[config.mk]
export PLATFORM = asap7
export DESIGN_NAME = vga_frame_monitor
export DESIGN_NICKNAME = d
export VERILOG_FILES = /design/src/rtl/vga_pkg.sv /design/src/rtl/vga_position_counter.sv /design/src/rtl/vga_frame_monitor.sv
export SDC_FILE = /design/constraint.sdc
export NUM_CORES = 1
export LEC_CHECK = 0
export BUFFER_PORTS_ARGS = -buffer_cell BUFx2_ASAP7_75t_R
export CAP_MARGIN = 30
export CORE_UTILIZATION = 25
export CORNER = WC
export DETAILED_ROUTE_END_ITERATION = 6
export GPL_ROUTABILITY_DRIVEN = 0
export PLACE_DENSITY = 0.54
export SLEW_MARGIN = 20
export SYNTH_ARGS = -nofsm -noshare
export SYNTH_HDL_FRONTEND = slang
export SYNTH_SLANG_ARGS = --single-unit
[constraint.sdc]
# times in ps, capacitances in fF
create_clock -name VGA_CLK -period 1929 [get_ports VGA_CLK]
set_clock_uncertainty 15 [all_clocks]
set_input_delay 0 -clock VGA_CLK [delete_from_list [all_inputs] [get_ports VGA_CLK]]
set_output_delay 0 -clock VGA_CLK [all_outputs]
set_load 10 [all_outputs]
[src/rtl/vga_pkg.sv]
// Shared types and helpers for the VGA frame monitor.
//   rgb_t           : packed 8-bit R/G/B pixel
//   monitor_state_t : statistics FSM states
//   luma()          : (R + 2G + B) >> 2, computed at 10 bits, returned as 8 bits
package vga_pkg;

  // Width of the x/y position counters and of the reported line count.
  localparam int POS_W = 16;

  typedef struct packed {
    logic [7:0] r;
    logic [7:0] g;
    logic [7:0] b;
  } rgb_t;

  typedef enum logic {
    SEEK  = 1'b0,
    FRAME = 1'b1
  } monitor_state_t;

  function automatic logic [7:0] luma(input rgb_t px);
    logic [9:0] acc;
    acc = {2'b00, px.r} + {1'b0, px.g, 1'b0} + {2'b00, px.b};
    return acc[9:2];
  endfunction

endpackage

[src/rtl/vga_position_counter.sv]
// Pixel position tracker for a BLANK_N/VS framed video stream.
//   i_clk, i_srst   : clock, synchronous active-high reset
//   i_blank_n, i_vs : stream framing inputs
//   o_x, o_y        : position of the current input pixel (forced to 0,0 on vs_fall)
//   o_lines         : completed lines in the current frame (value before this cycle)
//   o_vs_fall       : previous VS high, current VS low
//   o_len_err       : a line closed this cycle with length != WIDTH
module vga_position_counter
  import vga_pkg::*;
#(
  parameter int WIDTH = 800
) (
  input  logic             i_clk,
  input  logic             i_srst,
  input  logic             i_blank_n,
  input  logic             i_vs,
  output logic [POS_W-1:0] o_x,
  output logic [POS_W-1:0] o_y,
  output logic [POS_W-1:0] o_lines,
  output logic             o_vs_fall,
  output logic             o_len_err
);

  localparam logic [POS_W-1:0] WIDTH_P = POS_W'(WIDTH);
  localparam logic [POS_W-1:0] POS_MAX = '1;

  logic             r_vs_prev;
  logic [POS_W-1:0] r_x;
  logic [POS_W-1:0] r_y;
  logic             w_vs_fall;
  logic             w_line_open;
  logic             w_line_close;

  assign w_vs_fall   = r_vs_prev & ~i_vs;
  // x is non-zero exactly while an active run is in progress.
  assign w_line_open = (r_x != '0);
  // An open line closes either on its first blank cycle or, if still open,
  // at vs_fall (closed into the ending frame without bumping y).
  assign w_line_close = w_line_open & (w_vs_fall | ~i_blank_n);

  always_ff @(posedge i_clk) begin
    if (i_srst) begin
      r_vs_prev <= 1'b0;
      r_x       <= '0;
      r_y       <= '0;
    end else begin
      r_vs_prev <= i_vs;
      if (w_vs_fall) begin
        // An active pixel on the vs_fall cycle is (0,0) of the new frame.
        r_x <= i_blank_n ? POS_W'(1) : '0;
        r_y <= '0;
      end else if (i_blank_n) begin
        if (r_x != POS_MAX) r_x <= r_x + POS_W'(1);
      end else if (w_line_open) begin
        r_x <= '0;
        if (r_y != POS_MAX) r_y <= r_y + POS_W'(1);
      end
    end
  end

  assign o_x       = w_vs_fall ? '0 : r_x;
  assign o_y       = w_vs_fall ? '0 : r_y;
  assign o_lines   = r_y;
  assign o_vs_fall = w_vs_fall;
  assign o_len_err = w_line_close & (r_x != WIDTH_P);

endmodule

[src/rtl/vga_frame_monitor.sv]
// Border masking and per-frame statistics for a filtered VGA stream.
//   VGA_CLK, reset                  : pixel clock, synchronous active-high reset
//   iVGA_R/G/B, iVGA_HS/VS/SYNC_N/BLANK_N : input stream
//   oVGA_*                          : same stream, one cycle later, border masked
//   frame_valid                     : one-cycle pulse when statistics update
//   luma_sum, line_count            : luma total and line count of last frame
//   width_err, height_err           : geometry checks of last frame
module vga_frame_monitor
  import vga_pkg::*;
#(
  parameter int WIDTH  = 800,
  parameter int HEIGHT = 480,
  parameter int BORDER = 1,
  parameter int SUM_W  = 32
) (
  input  logic             VGA_CLK,
  input  logic             reset,
  input  logic [7:0]       iVGA_R,
  input  logic [7:0]       iVGA_G,
  input  logic [7:0]       iVGA_B,
  input  logic             iVGA_HS,
  input  logic             iVGA_VS,
  input  logic             iVGA_SYNC_N,
  input  logic             iVGA_BLANK_N,
  output logic [7:0]       oVGA_R,
  output logic [7:0]       oVGA_G,
  output logic [7:0]       oVGA_B,
  output logic             oVGA_HS,
  output logic             oVGA_VS,
  output logic             oVGA_SYNC_N,
  output logic             oVGA_BLANK_N,
  output logic             frame_valid,
  output logic [SUM_W-1:0] luma_sum,
  output logic [15:0]      line_count,
  output logic             width_err,
  output logic             height_err
);

  localparam logic [POS_W-1:0] X_LO     = POS_W'(BORDER);
  localparam logic [POS_W-1:0] X_HI     = POS_W'(WIDTH - BORDER);
  localparam logic [POS_W-1:0] Y_LO     = POS_W'(BORDER);
  localparam logic [POS_W-1:0] Y_HI     = POS_W'(HEIGHT - BORDER);
  localparam logic [POS_W-1:0] HEIGHT_P = POS_W'(HEIGHT);

  logic [POS_W-1:0] w_x;
  logic [POS_W-1:0] w_y;
  logic [POS_W-1:0] w_lines;
  logic             w_vs_fall;
  logic             w_len_err;
  logic             w_mask;
  rgb_t             w_pix;
  logic [SUM_W-1:0] w_luma_ext;

  monitor_state_t   r_state;
  monitor_state_t   w_state_next;
  logic             w_accum;
  logic             w_latch;

  logic [SUM_W-1:0] r_sum;
  logic             r_width_flag;
  logic             r_frame_valid;
  logic [SUM_W-1:0] r_luma_sum;
  logic [15:0]      r_line_count;
  logic             r_width_err;
  logic             r_height_err;
  rgb_t             r_pix;
  logic             r_hs;
  logic             r_vs;
  logic             r_sync_n;
  logic             r_blank_n;

  vga_position_counter #(
    .WIDTH (WIDTH)
  ) u_pos (
    .i_clk     (VGA_CLK),
    .i_srst    (reset),
    .i_blank_n (iVGA_BLANK_N),
    .i_vs      (iVGA_VS),
    .o_x       (w_x),
    .o_y       (w_y),
    .o_lines   (w_lines),
    .o_vs_fall (w_vs_fall),
    .o_len_err (w_len_err)
  );

  assign w_pix      = {iVGA_R, iVGA_G, iVGA_B};
  assign w_luma_ext = {{(SUM_W-8){1'b0}}, luma(w_pix)};
  assign w_mask     = iVGA_BLANK_N &
                      ((w_x < X_LO) | (w_x >= X_HI) | (w_y < Y_LO) | (w_y >= Y_HI));

  always_comb begin
    w_state_next = r_state;
    w_accum      = 1'b0;
    w_latch      = 1'b0;
    case (r_state)
      SEEK:    if (w_vs_fall) w_state_next = FRAME;
      FRAME: begin
        w_accum = 1'b1;
        w_latch = w_vs_fall;
      end
      default: w_state_next = SEEK;
    endcase
  end

  always_ff @(posedge VGA_CLK) begin
    if (reset) begin
      r_state       <= SEEK;
      r_sum         <= '0;
      r_width_flag  <= 1'b0;
      r_frame_valid <= 1'b0;
      r_luma_sum    <= '0;
      r_line_count  <= '0;
      r_width_err   <= 1'b0;
      r_height_err  <= 1'b0;
    end else begin
      r_state       <= w_state_next;
      r_frame_valid <= w_latch;
      if (w_latch) begin
        // The line still open at vs_fall contributes its length check here.
        r_luma_sum   <= r_sum;
        r_line_count <= w_lines;
        r_width_err  <= r_width_flag | w_len_err;
        r_height_err <= (w_lines != HEIGHT_P);
      end
      if (w_vs_fall) begin
        // Restart accumulation; an active pixel on this cycle opens the new frame.
        r_sum        <= iVGA_BLANK_N ? w_luma_ext : '0;
        r_width_flag <= 1'b0;
      end else if (w_accum) begin
        if (iVGA_BLANK_N) r_sum <= r_sum + w_luma_ext;
        if (w_len_err) r_width_flag <= 1'b1;
      end
    end
  end

  always_ff @(posedge VGA_CLK) begin
    if (reset) begin
      r_pix     <= '0;
      r_hs      <= 1'b1;
      r_vs      <= 1'b1;
      r_sync_n  <= 1'b0;
      r_blank_n <= 1'b0;
    end else begin
      r_pix     <= w_mask ? '0 : w_pix;
      r_hs      <= iVGA_HS;
      r_vs      <= iVGA_VS;
      r_sync_n  <= iVGA_SYNC_N;
      r_blank_n <= iVGA_BLANK_N;
    end
  end

  assign oVGA_R       = r_pix.r;
  assign oVGA_G       = r_pix.g;
  assign oVGA_B       = r_pix.b;
  assign oVGA_HS      = r_hs;
  assign oVGA_VS      = r_vs;
  assign oVGA_SYNC_N  = r_sync_n;
  assign oVGA_BLANK_N = r_blank_n;
  assign frame_valid  = r_frame_valid;
  assign luma_sum     = r_luma_sum;
  assign line_count   = r_line_count;
  assign width_err    = r_width_err;
  assign height_err   = r_height_err;

endmodule

==> results of run 1 <==
==> critical path, delay by kind of cell <==
kind | cells | cell delay [ps]
AO/OA/AOI/OAI | 5 | 320
adder cells (fa/ha/maj) | 3 | 458
buffers and inverters | 4 | 111
AND/OR/NAND/NOR | 5 | 262
==> stage by stage <==
stage / cell area, um2 / setup WS, ps / util, % / total power (W) / hold WS, ps
global placement: 114 / 843 / 26.9 / 0.000111 / 20.7
floorplan: 108 / 1019 / - / 0.000108 / -5.37
CTS: 131 / 871 / 30.8 / 0.000187 / 2.64
global route: 131 / 816 / 30.8 / 0.000192 / 0.801
detailed placement: 115 / 825 / 26.9 / 0.000112 / 21.2
finish: 131 / 865 / 30.8 / 0.000186 / 6.56
==> layer usage <==
layer / share of wire [%] / track usage (%)
M3: 47 / 10.5
M6: 0 / 0
M7: 0 / 0
M4: 7.9 / 2.35
M5: 2.1 / 1.45
M2: 43 / 12.7
==> registers in the layout (all words and copies together) (netlist names), 8 cells and up <==
name	cells
u_pos.o_lines	16
line_count	16
u_pos.r_x	16
oVGA_G	8
oVGA_B	8
oVGA_R	8
luma_sum	32
r_sum	32
==> path summary, 6_finish.rpt <==
check,startpoint,to
min,iVGA_VS,u_pos.r_vs_prev
min reg2reg,r_width_flag,r_width_flag
max reg2reg,r_sum[0],r_sum[28]
max,iVGA_G[1],r_sum[28]
==> kinds of logic after synthesis <==
family | synth area share [%]
AOI/OAI and AO/OA | 15.8
xor gates and xnor gates | 6.11
adders and majority gates | 2.73
buffers and inverters | 11.3
DFF | 39.3
and+or+nand+nor | 24.8
==> power groups by stage <==
stage / combinational [W] / sequential, W / clock (W)
floorplan: 0.0000318 / 0.0000759 / 0
global placement: 0.0000354 / 0.0000760 / 0
detailed placement: 0.0000357 / 0.0000760 / 0
CTS: 0.0000396 / 0.0000736 / 0.0000741
global route: 0.0000416 / 0.0000737 / 0.0000764
finish: 0.0000397 / 0.0000736 / 0.0000728
==> cells in the final DEF (no fill, tap or decap), types with 4 or more instances in the layout <==
master / n
INVx5: 6
XOR2x2: 17
OR3x1: 36
AO21x1: 20
AOI21x1: 9
OR4x1: 13
FAx1: 10
OAI21x1: 15
MAJx2: 7
AND5x1: 5
DFFHQNx1: 146
AND2x2: 62
AO211x2: 4
INVx1: 126
AOI211x1: 9
BUFx2: 257
AND3x1: 41
OA211x2: 56
BUFx10: 19
AO32x1: 4
NOR2x1: 16
AND4x1: 12
XNOR2x2: 21
OR2x2: 23
NAND2x1: 76
OR5x1: 6
OA21x2: 10
==> cell type report <==
class,count,area (um2)
inverters,127,5.57
fillers,1895,294
flip-flops and latches,146,42.6
well taps,152,4.43
clock buffers,23,4.65
multi-input cells,492,53.5
repair buffers,261,19.2
clock inverters,9,1.17
==> impl_metrics.json, run 1 <==
{
  "status": "finished, final reports clean",
  "dr.first_iter.drc_count": 135,
  "wl_m4_um": 184,
  "synth_nets": 892,
  "worstRegToRegCells": 12,
  "hold_depth": 6,
  "min_path_type": "in2reg",
  "vias": 7635,
  "p_switching_w": 0.0000522,
  "grt_usage_pct": 5.50,
  "die_area_um2": 520,
  "cpPeakStageDelay_ps": 210,
  "worst_setup_path_start_kind": "input port",
  "die_w_um": 22.8,
  "worstSkewPairLatency_ps": 127,
  "cts_setup_buffers": 0,
  "drt_first_pass_iters": 4,
  "drt-total-wl_mm": 2.34,
  "cts_resized": 0,
  "yosysWarningCount": 1,
  "cts_buffers": 17,
  "drcViolationCount": 0,
  "h-tree-depth": 4,
  "ir_worst_vdd_mv": 0.492,
  "area_growth_pct": 21.0,
  "power_frac_comb_pct": 21.3,
  "synth_top_cell_area_share_pct": 39.3,
  "io_pins": 109,
  "clkPwrFrac_pct": 39.1,
  "worstPathRequired_ps": 2023,
  "diodes": 0,
  "cts_tree": "built",
  "powerDensity_nw_per_um2": 1420,
  "max_freq_mhz": 940,
  "min_period_over_period_pct": 55.2,
  "yosysTopAreaCell": "DFFHQNx1",
  "dp_hpwl_mm": 1.58,
  "grt_remaining_overflow": 0,
  "wl_per_cell_um": 1.93,
  "swShare_pct": 28.1,
  "synth.area.top_cells": "DFFHQNx1, NAND2x1, OA211x2",
  "cts.sinks": 146,
  "clockRootBuffer": "BUFx4",
  "finalSetupTns_ps": 0,
  "netlist_area_um2": 108,
  "async_flop_share_pct": 0,
  "ctsHoldBuffers": 144,
  "critPathKind": "in2reg",
  "drive_gt1_share_pct": 47.1,
  "grt_pass1_wl_mm": 3.68,
  "grt_pass1_vias": 7147,
  "layout.nets": 1085,
  "ys_ff_latch": 146,
  "synth_most_common_cell": "DFFHQNx1",
  "final_cells": 1210,
  "wl_m3_mm": 1.09,
  "cpMaxStageDelayCell": "FAx1",
  "clk_pin_slew_ps": 24,
  "path_cells": "BUFx2, BUFx2, BUFx2, BUFx2, FAx1, FAx1, NAND2x1, FAx1, AO221x1, AO21x1, AO32x1, AND4x1, OR4x1, AO32x1, NAND2x2, OR5x1, OA211x2",
  "power.internal_w": 0.000132,
  "synth_common_cells": "DFFHQNx1, INVx1, BUFx2, NAND2x1, AND2x2",
  "maxSlewHeadroom_pct": 27.9,
  "cts_buffer_depth": 2,
  "die_h_um": 22.8,
  "synthCells": 852,
  "slew_violations": 0,
  "ys_types": 39,
  "cp-end-kind": "flop",
  "setup_viol_count_final": 0,
  "rrSetupSlack_ps": 1128,
  "start_util_pct": 25.4,
  "m2_length_mm": 1.01,
  "via_per_inst": 6.31,
  "rsz0062_at_grt": "no",
  "ant_nets": 0,
  "worst_pin_slew_ps": 231,
  "port_buffers": 108,
  "crit_fanout": 16,
  "maxCapViolations": 0,
  "dpl.cell_count": 1032,
  "yosysSeqAreaShare_pct": 39.3,
  "synthFlopType": "DFFHQNx1",
  "p_seq_share_pct": 39.5,
  "syn_avg_cell_area_um2": 0.127,
  "grt_max_degree": 42,
  "leakagePower_nw": 1730,
  "core_area_um2": 426,
  "rows": 76,
  "crit_top_cell": "BUFx2",
  "hold_viol_final": 0,
  "arrival_ps": 1158,
  "fin_crit_ps": 1064
}
(Power assumes the default switching activity.)
==> run 2, diff against run 1 <==
ABC_AREA = 1   (was unset)
clock period = 1002 ps   (was 1929 ps; I/O delays follow)
==> run 2 against run 1 <==
  * Worst setup slack worse by 770 ps
  * First-iteration DRC count is 0.74% lower
  * Clock power is 88% higher
  * Core utilization is 0.83 points higher
  * Die area is 2.4% higher
  * Sequential cell count stayed put
  * Critical endpoint is now r_sum[17]
==> impl_metrics.json, run 2 <==
{
  "status": "finished, final reports clean",
  "async_flop_share_pct": 0,
  "drcViolationCount": 0,
  "crit_start": "iVGA_G[1]",
  "grt_pass1_vias": 8024,
  "syn_avg_cell_area_um2": 0.121,
  "synthCells": 921,
  "fillers": 1987,
  "leakagePower_nw": 1820,
  "crit_fanout": 6,
  "cts_setup_buffers": 0,
  "worstSkewPairLatency_ps": 129,
  "grt_max_degree": 30,
  "yosysSeqAreaShare_pct": 38.3,
  "ir_worst_vdd_mv": 1.40,
  "layout_commonest_cell": "BUFx2",
  "vias": 8255,
  "rsz0062_at_grt": "no",
  "critPathKind": "in2reg",
  "finalSetupTns_ps": 0,
  "synth_most_common_cell": "INVx1",
  "rows": 77,
  "via_per_inst": 6.19,
  "grt_usage_pct": 6.01,
  "worst_setup_path_start_kind": "input port",
  "cts_buffers": 17,
  "io_pins": 109,
  "wl_per_cell_um": 1.92,
  "powerDensity_nw_per_um2": 2580,
  "netlist_area_um2": 111,
  "slew_violations": 0,
  "p_seq_share_pct": 39.6,
  "rrSetupSlack_ps": 258,
  "die_area_um2": 533,
  "diodes": 0,
  "cp-end-kind": "flop",
  "h-tree-depth": 4,
  "grt_pass1_wl_mm": 4.09,
  "yosysWarningCount": 1,
  "drive_gt1_share_pct": 43.6,
  "setup_viol_count_final": 0,
  "drt-total-wl_mm": 2.56,
  "fin_ws_ps": 96.2,
  "synth_top_cell_area_share_pct": 38.3,
  "max_freq_mhz": 1100,
  "hold-worst-slack_ps": 15.5,
  "p_switching_w": 0.000110,
  "ys_ff_latch": 146,
  "core_area_um2": 437,
  "cts.sinks": 146,
  "clockRootBuffer": "BUFx4",
  "synth_nets": 961,
  "hold_viol_final": 0,
  "dr.first_iter.drc_count": 134,
  "synthFlopType": "DFFHQNx1",
  "clk_pin_slew_ps": 25,
  "min_period_over_period_pct": 90.4,
  "grt_remaining_overflow": 0,
  "maxCapViolations": 0,
  "rr_startpoint": "u_pos.o_lines[0]",
  "final_cell_mix": "BUFx2, INVx1, DFFHQNx1",
  "worstPathRequired_ps": 1087,
  "swShare_pct": 30.9,
  "dpl_worst_slack_ps": 51.1,
  "port_buffers": 108,
  "drt_first_pass_iters": 2,
  "synth.area.top_cells": "DFFHQNx1, OA21x2, INVx1",
  "yosysTopAreaCell": "DFFHQNx1",
  "start_util_pct": 25.4,
  "clkPwrFrac_pct": 38.4,
  "ant_nets": 0,
  "area_growth_pct": 24.3,
  "cts_buffer_depth": 2,
  "maxSlewHeadroom_pct": 32.8,
  "power.internal_w": 0.000245,
  "ys_types": 34,
  "arrival_ps": 990,
  "dp_hpwl_mm": 1.77,
  "fin_crit_ps": 906,
  "worst_pin_slew_ps": 215,
  "power_frac_comb_pct": 22.0,
  "cts_tree": "built",
  "layout.nets": 1207,
  "synth_common_cells": "INVx1, DFFHQNx1, OA21x2, AND2x2, NOR2x1",
  "die_h_um": 23.1,
  "die_w_um": 23.1,
  "min_path_type": "in2reg",
  "min_from": "iVGA_HS"
}
run 2: layer usage:
metal  wire length, um  global-route usage, %  share of wire (%)
M7                   0                      0                  0
M6                   0                      0                  0
M5                  36                  0.950                1.4
M4                 232                   2.95                9.0
M3                1210                   11.9                 47
M2                1080                   13.5                 42
run 2: per-stage QoR:
step / cells / power (W) / util, % / area (um2)
CTS: 1333 / 0.000360 / 31.6 / 138
finish: 1334 / 0.000357 / 31.6 / 138
global route: 1334 / 0.000368 / 31.6 / 138
floorplan: 921 / 0.000207 / - / 111
global placement: 1155 / 0.000217 / 27.8 / 121
detailed placement: 1157 / 0.000217 / 27.8 / 121
run 2: final cells by class:
type,count,area (um2),share of cell area [%]
flip-flops and latches,146,42.6,30.8
well taps,154,4.49,3.25
repair buffers,259,18.9,13.7
clock inverters,12,1.95,1.41
multi-input cells,551,57.6,41.7
inverters,192,8.47,6.13
clock buffers,20,4.13,2.99
run 2: power by group through the flow:
stage          clock (W)  combinational, W  sequential (W)
3_5_place_dp           0         0.0000713        0.000146
2_1_floorplan          0         0.0000615        0.000146
6_report        0.000137         0.0000785        0.000141
5_1_grt         0.000144         0.0000828        0.000141
3_3_place_gp           0         0.0000708        0.000146
4_1_cts         0.000140         0.0000785        0.000141
run 2: repair_timing:
| item | 4_1_cts | 5_1_grt |
|---|---|---|
| hold buffers | 144 | 1 |
| endpoints found under the hold margin | 58 | 4 |
| gates resized for setup | 0 | 0 |
run 2: logic make-up (layout without fill, tap and decap cells):
logic type,after synthesis,count (layout),share of synthesized area (%)
AO/OA/AOI/OAI,237,237,22.7
flip-flops,146,146,38.3
buffers and inverters,224,483,9.89
AND/OR/NAND/NOR,287,287,24.8
XOR/XNOR,14,14,2.02
adder cells (fa/ha/maj),13,13,2.19
run 2: final timing paths:
kind	end	cells past startpoint
worst min register to register	luma_sum[28]	1
worst max-delay path	r_sum[17]	19
worst min-delay path	oVGA_HS	7
worst max register to register	u_pos.o_lines[2]	15
run 2: worst max-delay path: stages:
cell	delay (ps)
BUFx2	24
BUFx2	28
BUFx2	29
BUFx2	35
FAx1	161
FAx1	176
NAND2x1	58
FAx1	58
INVx1	41
NOR2x1	25
OAI21x1	25
OAI21x1	26
NAND2x1	25
OAI21x1	45
NAND2x1	42
OAI21x1	56
NAND3x1	54
AND2x2	45
OA21x2	31
==> run 3, diff against run 2 <==
clock period = 890 ps   (was 1002 ps; I/O delays follow)
==> run 3 against run 2 <==
  * Core utilization grew 0.28 points
  * Sequential cell count is the same
  * Worst setup slack lost 54 ps
  * Sequential share of layout area shrank 0.27 points
  * Sequential power grew 13%
==> impl_metrics.json, run 3 (synthesis results as in run 2) <==
{
  "status": "finished, final reports clean",
  "fin_crit_ps": 848,
  "grtUsagem4_pct": 2.96,
  "maxCapViolations": 0,
  "die_area_um2": 533,
  "arrival_ps": 933,
  "worst_pin_slew_ps": 225,
  "area_growth_pct": 25.4,
  "wl_per_cell_um": 1.94,
  "wl_m3_mm": 1.22,
  "cts_setup_buffers": 0,
  "cts_tree": "built",
  "layout.nets": 1212,
  "leakagePower_nw": 1840,
  "final_cells": 1339,
  "rows": 77,
  "dp_hpwl_mm": 1.77,
  "final_cell_area_um2": 139,
  "worstPathRequired_ps": 975,
  "die_h_um": 23.1,
  "drcViolationCount": 0,
  "slew_violations": 0,
  "ir_worst_vdd_mv": 1.52,
  "hold_viol_final": 0,
  "cts_buffers": 17,
  "h-tree-depth": 4,
  "m2_length_mm": 1.11,
  "core_area_um2": 437,
  "rsz0062_at_grt": "no",
  "drt-total-wl_mm": 2.60,
  "crit_fanout": 5,
  "worst_setup_path_start_kind": "input port",
  "min_period_over_period_pct": 95.3,
  "via_per_inst": 6.22,
  "critPathKind": "in2reg",
  "grt.m3_usage_pct": 11.9,
  "final_cell_mix": "BUFx2, INVx1, DFFHQNx1",
  "setup_viol_count_final": 0,
  "grt_pass1_vias": 7972,
  "die_w_um": 23.1,
  "grt_max_degree": 50,
  "cts_buffer_depth": 2,
  "fillers": 1971,
  "top_usage_layer": "M2",
  "finalSetupTns_ps": 0,
  "drive_gt1_share_pct": 43.8,
  "cts_resized": 0,
  "grt_remaining_overflow": 0,
  "drt_first_pass_iters": 4,
  "min_path_type": "in2reg",
  "grt_usage_pct": 6.09,
  "maxSlewHeadroom_pct": 29.6,
  "wl_m4_um": 236,
  "port_buffers": 108,
  "grt_pass1_wl_mm": 4.11,
  "fin_ws_ps": 42.0,
  "start_util_pct": 25.4,
  "dr.first_iter.drc_count": 158,
  "regArea_um2": 42.6,
  "cp-end-kind": "flop",
  "dpl.cell_count": 1162,
  "vias": 8333,
  "grt_util_m2_pct": 13.8,
  "ctsHoldBuffers": 145,
  "powerDensity_nw_per_um2": 3010,
  "dpl_worst_slack_ps": 2.30,
  "io_pins": 109,
  "worstSkewPairLatency_ps": 130,
  "multi_input_area_um2": 57.6,
  "layout_commonest_cell": "BUFx2",
  "clockRootBuffer": "BUFx4",
  "ant_nets": 0,
  "dpl_cell_area_um2": 122,
  "cts.sinks": 146,
  "max_freq_mhz": 1180,
  "clk_pin_slew_ps": 25,
  "diodes": 0
}
-- run 3: worst paths after layout --
kind,from,cells past startpoint,endpoint,slack [ps]
setup / recovery,iVGA_B[2],19,r_sum[17],42
hold / removal,iVGA_HS,7,oVGA_HS,16
setup reg to reg,u_pos.o_lines[0],15,u_pos.o_lines[2],187
hold reg to reg,luma_sum[28],1,luma_sum[28],63
-- run 3: power breakdown --
| group | switching (W) | internal, W | total, W |
|---|---|---|---|
| Sequential | 0.00000162 | 0.000157 | 0.000159 |
| Combinational | 0.0000521 | 0.0000358 | 0.0000892 |
| Clock | 0.0000718 | 0.0000990 | 0.000171 |
-- run 3: through the flow --
stage               hold slack (ps)  util [%]  total power (W)
floorplan                     -4.28         -         0.000233
global placement               22.0      27.9         0.000245
detailed placement             22.2      27.9         0.000246
CTS                            10.6      31.9         0.000421
global route                   11.3      31.9         0.000432
finish                         15.8      31.9         0.000419
-- run 3: critical path: stages --
cell and delay [ps]:
BUFx2 24, BUFx2 29, BUFx2 27, BUFx2 33
FAx1 177, FAx1 131, NAND2x1 54, FAx1 56
INVx1 40, NOR2x1 25, OAI21x1 24, OAI21x1 25
NAND2x1 25, OAI21x1 39, NAND2x1 38, OAI21x1 53
NAND3x1 52, AND2x2 45, OA21x2 31
-- run 3: final cells by class --
type | instances | area share (%)
clock buffer | 21 | 3.50
clock inverter | 11 | 1.44
inverter | 192 | 6.08
multi-input combinational | 551 | 41.3
sequential | 146 | 30.5
tap | 154 | 3.22
timing repair buffer | 264 | 13.9
-- run 3: metal layers --
metal	up-vias	share of wire [%]
M1	3417	-
M2	4506	43
M3	354	47
M4	56	9.1
M5	0	1.4
M6	0	0
M7	-	0
